===== src/rtl/bounce_box_gen.sv =====
// bounce_box_gen
//   Draws a solid box that bounces around the visible area of a VGA frame,
//   plus a one-pixel white border around the screen edge. The box moves
//   once every FRAME_DIV frames, and its colour changes whenever it hits an
//   edge.
//
// Ports
//   clk_i        : single clock
//   reset_i      : asynchronous, active-low reset
//   pause_i      : high freezes position, direction, colour and frame count
//   row_i        : current scan row from the VGA driver
//   column_i     : current scan column from the VGA driver
//   rgb_o        : pixel colour {R,G,B}, combinational (zero latency)
//   frame_tick_o : one-clk pulse when the scan enters (0,0)
//   box_x_o      : left edge of the box (registered)
//   box_y_o      : top edge of the box (registered)
module bounce_box_gen #(
  parameter int H_ACTIVE  = 640,
  parameter int V_ACTIVE  = 480,
  parameter int BOX_SIZE  = 32,
  parameter int STEP      = 2,
  parameter int FRAME_DIV = 1
) (
  input  logic       clk_i,
  input  logic       reset_i,
  input  logic       pause_i,
  input  logic [8:0] row_i,
  input  logic [9:0] column_i,
  output logic [2:0] rgb_o,
  output logic       frame_tick_o,
  output logic [9:0] box_x_o,
  output logic [8:0] box_y_o
);

  // All position arithmetic is done at 11 bits so that sums never wrap.
  localparam logic [10:0] X_MAX    = 11'(H_ACTIVE - BOX_SIZE);
  localparam logic [10:0] Y_MAX    = 11'(V_ACTIVE - BOX_SIZE);
  localparam logic [10:0] STEP_W   = 11'(STEP);
  localparam logic [10:0] BOX_W    = 11'(BOX_SIZE);
  localparam logic [10:0] H_W      = 11'(H_ACTIVE);
  localparam logic [10:0] V_W      = 11'(V_ACTIVE);
  localparam logic [7:0]  DIV_LAST = 8'(FRAME_DIV - 1);

  typedef enum logic { X_RIGHT, X_LEFT } x_dir_e;
  typedef enum logic { Y_DOWN,  Y_UP   } y_dir_e;

  logic [8:0] row_q,    row_d;
  logic [9:0] col_q,    col_d;
  logic [7:0] cnt_q,    cnt_d;
  logic [9:0] box_x_q,  box_x_d;
  logic [8:0] box_y_q,  box_y_d;
  logic [2:0] colour_q, colour_d;
  x_dir_e     x_dir_q,  x_dir_d;
  y_dir_e     y_dir_q,  y_dir_d;

  logic        frame_tick;
  logic        move;
  logic        bounce_x, bounce_y;
  logic [10:0] x_ext, y_ext, c_ext, r_ext;

  function automatic logic [2:0] next_colour(input logic [2:0] c);
    case (c)
      3'b100:  next_colour = 3'b010;
      3'b010:  next_colour = 3'b001;
      3'b001:  next_colour = 3'b110;
      3'b110:  next_colour = 3'b011;
      3'b011:  next_colour = 3'b101;
      default: next_colour = 3'b100;
    endcase
  endfunction

  always_comb begin
    row_d    = row_i;
    col_d    = column_i;
    cnt_d    = cnt_q;
    box_x_d  = box_x_q;
    box_y_d  = box_y_q;
    colour_d = colour_q;
    x_dir_d  = x_dir_q;
    y_dir_d  = y_dir_q;
    move     = 1'b0;
    bounce_x = 1'b0;
    bounce_y = 1'b0;
    x_ext    = {1'b0, box_x_q};
    y_ext    = {2'b00, box_y_q};

    // Tick only on entry into (0,0): a held (0,0) sees a zero registered
    // value after the first clk and stays quiet.
    frame_tick = (row_i == '0) && (column_i == '0) &&
                 ((row_q != '0) || (col_q != '0));

    if (frame_tick && !pause_i) begin
      if (cnt_q == DIV_LAST) begin
        cnt_d = '0;
        move  = 1'b1;
      end else begin
        cnt_d = cnt_q + 8'd1;
      end
    end

    if (move) begin
      case (x_dir_q)
        X_RIGHT: begin
          if (x_ext + STEP_W >= X_MAX) begin
            box_x_d  = X_MAX[9:0];
            x_dir_d  = X_LEFT;
            bounce_x = 1'b1;
          end else begin
            box_x_d = 10'(x_ext + STEP_W);
          end
        end
        default: begin
          if (x_ext <= STEP_W) begin
            box_x_d  = '0;
            x_dir_d  = X_RIGHT;
            bounce_x = 1'b1;
          end else begin
            box_x_d = 10'(x_ext - STEP_W);
          end
        end
      endcase

      case (y_dir_q)
        Y_DOWN: begin
          if (y_ext + STEP_W >= Y_MAX) begin
            box_y_d  = Y_MAX[8:0];
            y_dir_d  = Y_UP;
            bounce_y = 1'b1;
          end else begin
            box_y_d = 9'(y_ext + STEP_W);
          end
        end
        default: begin
          if (y_ext <= STEP_W) begin
            box_y_d  = '0;
            y_dir_d  = Y_DOWN;
            bounce_y = 1'b1;
          end else begin
            box_y_d = 9'(y_ext - STEP_W);
          end
        end
      endcase

      // A corner hit bounces both axes but advances the colour only once.
      if (bounce_x || bounce_y) colour_d = next_colour(colour_q);
    end
  end

  always_ff @(posedge clk_i or negedge reset_i) begin
    if (!reset_i) begin
      row_q    <= '0;
      col_q    <= '0;
      cnt_q    <= '0;
      box_x_q  <= '0;
      box_y_q  <= '0;
      colour_q <= 3'b100;
      x_dir_q  <= X_RIGHT;
      y_dir_q  <= Y_DOWN;
    end else begin
      row_q    <= row_d;
      col_q    <= col_d;
      cnt_q    <= cnt_d;
      box_x_q  <= box_x_d;
      box_y_q  <= box_y_d;
      colour_q <= colour_d;
      x_dir_q  <= x_dir_d;
      y_dir_q  <= y_dir_d;
    end
  end

  // Pixel colour: off-screen black, then box, then white border, else black.
  always_comb begin
    c_ext = {1'b0, column_i};
    r_ext = {2'b00, row_i};
    if (c_ext >= H_W || r_ext >= V_W) begin
      rgb_o = 3'b000;
    end else if (c_ext >= x_ext && c_ext < x_ext + BOX_W &&
                 r_ext >= y_ext && r_ext < y_ext + BOX_W) begin
      rgb_o = colour_q;
    end else if (row_i == '0 || r_ext == V_W - 11'd1 ||
                 column_i == '0 || c_ext == H_W - 11'd1) begin
      rgb_o = 3'b111;
    end else begin
      rgb_o = 3'b000;
    end
  end

  assign frame_tick_o = frame_tick;
  assign box_x_o      = box_x_q;
  assign box_y_o      = box_y_q;

endmodule


===== config.mk =====
export PLATFORM = ihp-sg13g2
export DESIGN_NAME = bounce_box_gen
export DESIGN_NICKNAME = d
export VERILOG_FILES = /design/src/rtl/bounce_box_gen.sv
export SDC_FILE = /design/constraint.sdc
export NUM_CORES = 1
export LEC_CHECK = 0
export ABC_AREA = 1
export CAP_MARGIN = 15
export CORE_MARGIN = 20
export CORE_UTILIZATION = 68
export DETAILED_ROUTE_END_ITERATION = 6
export DONT_BUFFER_PORTS = 1
export HOLD_SLACK_MARGIN = 0.15
export PLACE_DENSITY_LB_ADDON = 0.15
export SYNTH_ARGS = -nofsm -noshare
export SYNTH_HDL_FRONTEND = slang
export SYNTH_SLANG_ARGS = --single-unit

===== constraint.sdc =====
create_clock -name clk_i -period 2.3 [get_ports clk_i]
set_input_delay 0.46 -clock clk_i [delete_from_list [all_inputs] [get_ports clk_i]]
set_output_delay 0.46 -clock clk_i [all_outputs]
set_load 0.01 [all_outputs]

**Word level (Yosys, flattened, before mapping)**

Cells that the tools add are included.

- Logic and storage cells: 76
- Flip-flop bits (word level): 51
- Output and inout bits: 23

- $add $sub $neg: 7
- Reduce and logical (&&, ||, !) cells: 19
- $lt $le $gt $ge: 10
- Multiplexer cells: 25
- Equality and inequality tests: 7

Operators with widths:

| kind | count |
|---|---|
| $mux 10 | 3 |
| $mux 9 | 3 |
| $pmux 3 s5 | 1 |
| $mux 1 | 14 |
| $add 10x2->11 const B | 1 |
| $add 10x6->11 const B | 1 |
| $ge 11x10->1 const B | 1 |
| $ge 11x9->1 const B | 1 |
| $lt 10x11->1 | 1 |
| $add 9x2->10 const B | 1 |
| $add 9x6->10 const B | 1 |
| $eq 10x10->1 const B | 1 |
| $ge 10x10->1 | 1 |
| $ge 10x10->1 const B | 1 |
| $le 10x2->1 const B | 1 |
| $logic_not 10->1 | 1 |
| $lt 9x10->1 | 1 |
| $reduce_bool 10->1 | 1 |
| $sub 10x2->10 const B | 1 |
| $eq 9x9->1 const B | 1 |
| $ge 9x9->1 | 1 |
| $ge 9x9->1 const B | 1 |
| $le 9x2->1 const B | 1 |
| $logic_not 9->1 | 1 |
| 13 further kinds | 27 |

**Depth between registers and ports, before layout**

- Depth after elaboration: 8
- Gate-level depth with buffers: 15
- Mapped depth without buffers: 15

**Worst setup path after synthesis**

No wires, ideal clock.

- Kind: input to output
- From: input row_i[1]
- To: output rgb_o[0]
- Stages: 14
- Path slack: 0.640 ns
- Data arrival time: 1.200 ns
- Data required time: 1.840 ns
- Cells stage by stage: nor2_1 nand2_1 nand2_1 nand2_1 nand2_1 nand2_1 nand2_1 nand2_1 nand2_1 nand2_1 nor2_1 nand2_1 nand2_1 a21oi_1

- Cells in the longest elaborated chain, start to end: 7

Ends and longest elaborated chain:

| item | line | text |
|---|---|---|
| start, declared | 27 | `input logic [8:0] row_i,` |
| branches (longest 6 deep; another with $ge 9x9->1) | - |  |
| $mux 3 (*) | 175 | `if (c_ext >= H_W \|\| r_ext >= V_W) begin` |
| end, declared | 29 | `output logic [2:0] rgb_o,` |

Mark *: on every way between the ends.

**Final worst setup path**

- From: register box_x_q[7] (netlist: box_x_o[7])
- To: output rgb_o[2]

- Cells in the longest elaborated chain, start to end: 7

Ends and longest elaborated chain:

| item | line | text |
|---|---|---|
| start, declared | 50 | `logic [9:0] box_x_q, box_x_d;` |
| start signal, assigned | 163 | `box_x_q <= box_x_d;` |
| $add 10x6->11 | 177 | `end else if (c_ext >= x_ext && c_ext < x_ext + BOX_W &&` |
| $lt 10x11->1 | 177 |  |
| $logic_and 1x1->1 (*) (2 in a row) | 177 |  |
| $logic_and 1x1->1 (*) | 178 | `r_ext >= y_ext && r_ext < y_ext + BOX_W) begin` |
| $mux 3 (*) | 177 |  |
| $mux 3 (*) | 175 |  |

Every way passes the cells marked *; elsewhere a longest branch is shown, timed or not.

==> results.ini <==
[status]
status = finished, final reports clean

[synth]
synth_commonest_cells = 95 x nand2_1, 59 x nor2_1, 51 x inv_1
ys_top_cells_by_area = dfrbpq_1 43%, nand2_1 12%, nor2_1 7.7%
yosys.area.top_type = dfrbpq_1
synth_top_area_share_pct = 43.0
yosysSeqAreaShare_pct = 43.0
yosys_register_bits = 49
synthFlopType = dfrbpq_1
synthMostInstantiatedCell = nand2_1
syn_avg_cell_area_um2 = 13.1
syn_area_um2 = 5580
ys_warn_count = 1
ys_types = 29
synthCells = 426

[grt]
antenna_found_initial = 0
grt_pass1_wl_um = 16700
grt_pass1_vias = 2695
grt_overflow = 0
grt_max_degree = 50
grt_usage_pct = 8.58

[placed_design]
dp_hpwl_um = 8080
gp_congestion = 0.544
portBuffers = 0

[routing]
metal2_length_um = 5450
wl_um = 10300
highest_layer = Metal4
drtAntennaViolNets = 0
drc = 0
wl_per_cell_um = 23.3
wl_metal4_um = 343
dr_wl_metal3_um = 4500
drt_iter0_markers = 211
drt_pass1_iterations = 4
vias = 2870
viasPerCell = 6.49

[setup_path]
cp_max_fo = 6
arrival_ps = 1590
slowest_stage = dfrbpq_1
worst-r2r-cell-count = 14
crit_buf_inv = 1
max_stage_delay_ps = 240
crit_type = flip-flop to primary output
worstPathCellList = buf_1, nand3_1, nor2_1, nand2b_1, o21ai_1, a21oi_1, nor2_1, nand3_1, a21oi_1
cpLargestDelayFamily = simple AND/OR/NAND/NOR gates
worstSetupEndpointType = primary output
start_kind = flip-flop
crit_required_ps = 1840
cp.depth = 9

[sta]
clock.fmax_mhz = 488
tightest_slew_ps = 270
rsz0062_at_grt = no
finalSetupViolations = 0
relSlewSlack_pct = 89.2
fin_worst_skew_ps = 7.85
slew_viol_final = 0
timing.final.crit_share_pct = 89.1
whs_ps = 250
period_minus_slack_ps = 2050
drv_fanout = 0
tns_ps = 0
hold_viol_final = 0

[cts]
numCtsBuffers = 9
cts_tree = built
clk_pin_slew_ps = 50
clk_path_buf_depth = 2
root_buffer = buf_4
cts_num_sinks = 49
h-tree-depth = 3
clock_latency_ps = 230

[power]
p_clk_share_pct = 23.0
p_comb_share_pct = 1.9
pwr-share-seq_pct = 75.1
swShare_pct = 14.0
leakage_nw = 157
power_density_nw_per_um2 = 261
switchingPower_w = 0.000208
max-vdd-ir-drop_uv = 3120
p_int_w = 0.00128

[final_layout]
fin_nets = 459
fillers = 390
synthToLayoutAreaGrowth_pct = 1.98
antenna_cells = 0
drive_above_1_share_pct = 3.62

[floorplanning]
tap-cell-count = 0
die_height_um = 131
die_w_um = 131
rows = 23
die-area_um2 = 17100
initial_utilization_pct = 71.2
ios = 45
core_um2 = 7850

[hold_path]
hold_depth = 0
holdCritPathClass = input port to flip-flop

[flow_run]
max_cap_violations = 0

-- metal layers --
metal   up-vias  track usage (%)
Metal2     1324             22.5
Metal3       68             13.0
Metal4        0                0
Metal1     1478                -
Metal5        -                0
-- cells in the final DEF, fill, tap and decap left out, drive strengths merged --
cell type  synthesis  layout
xnor2             11      11
dfrbpq            49      49
nor3               8       8
buf                9      17
o21ai             23      23
a21oi             23      23
a21o               2       2
nand2             97      97
nor2              60      60
xor2               1       1
inv               51      58
nand3b             3       3
a22oi             20      20
tielo              1       2
nand3             31      31
and2               2       2
nand4             10      10
nor2b              7       7
nand2b             8       8
a221oi             1       1
nor4               9       9
-- path summary, 6_finish.rpt --
| kind | start | end | slack (ps) |
|---|---|---|---|
| worst max-delay path | box_x_o[7] | rgb_o[2] | 250 |
| worst min-delay path | column_i[4] | col_q[4] | 250 |
| worst max register to register | box_x_o[2] | box_x_o[3] | 640 |
| worst min register to register | cnt_q[2] | cnt_q[2] | 300 |
| max in group asynchronous | reset_i | col_q[0] | 1930 |
| min in group asynchronous | reset_i | cnt_q[3] | 330 |
-- power groups by stage --
stage / Sequential, W / Clock [W] / Combinational, W
2_1_floorplan: 0.00113 / 0 / 0.0000244
3_3_place_gp: 0.00113 / 0 / 0.0000272
3_5_place_dp: 0.00113 / 0 / 0.0000282
4_1_cts: 0.00112 / 0.000353 / 0.0000283
5_1_grt: 0.00112 / 0.000383 / 0.0000329
6_report: 0.00112 / 0.000342 / 0.0000289
-- cells by family after synthesis --
kind of cell / count (synthesis) / synth area share (%)
and+or+nand+nor: 235 / 34.5
AOI/OAI and AO/OA: 69 / 12.1
buffers and inverters: 60 / 7.21
DFF: 49 / 43.0
xor gates and xnor gates: 12 / 3.12
other: 1 / 0.130
-- repair_timing --
item,in CTS,in global routing
gates resized for setup,0,1
endpoints found under the setup margin,0,1
hold buffers,0,0
setup buffers,0,0
-- through the flow --
stage	cells	utilization (%)	worst slack, ps	power, W	area (um2)
floorplan	427	-	640	0.00116	5590
detailed placement	426	70.4	430	0.00116	5520
finish	442	72.6	251	0.00149	5700
global route	442	72.6	15.1	0.00153	5700
CTS	442	72.6	196	0.00150	5690
global placement	426	70.4	465	0.00116	5520
-- final cells by class --
type	count	area (um2)	share of cell area, %
Tie cell	2	14.5	0.255
Clock buffer	9	131	2.29
Multi-Input combinational cell	316	2770	48.7
Clock inverter	7	38.1	0.669
Sequential cell	49	2400	42.1
Timing Repair Buffer	8	59.9	1.05
Inverter	51	278	4.87
-- registers in the layout (all words and copies together) (netlist names) --
| name | count |
|---|---|
| y_dir_q | 1 |
| box_y_o | 8 |
| row_q | 9 |
| box_x_o | 9 |
| cnt_q | 8 |
| x_dir_q | 1 |
| col_q | 10 |
| colour_q | 3 |
(Power assumes the default switching activity.)
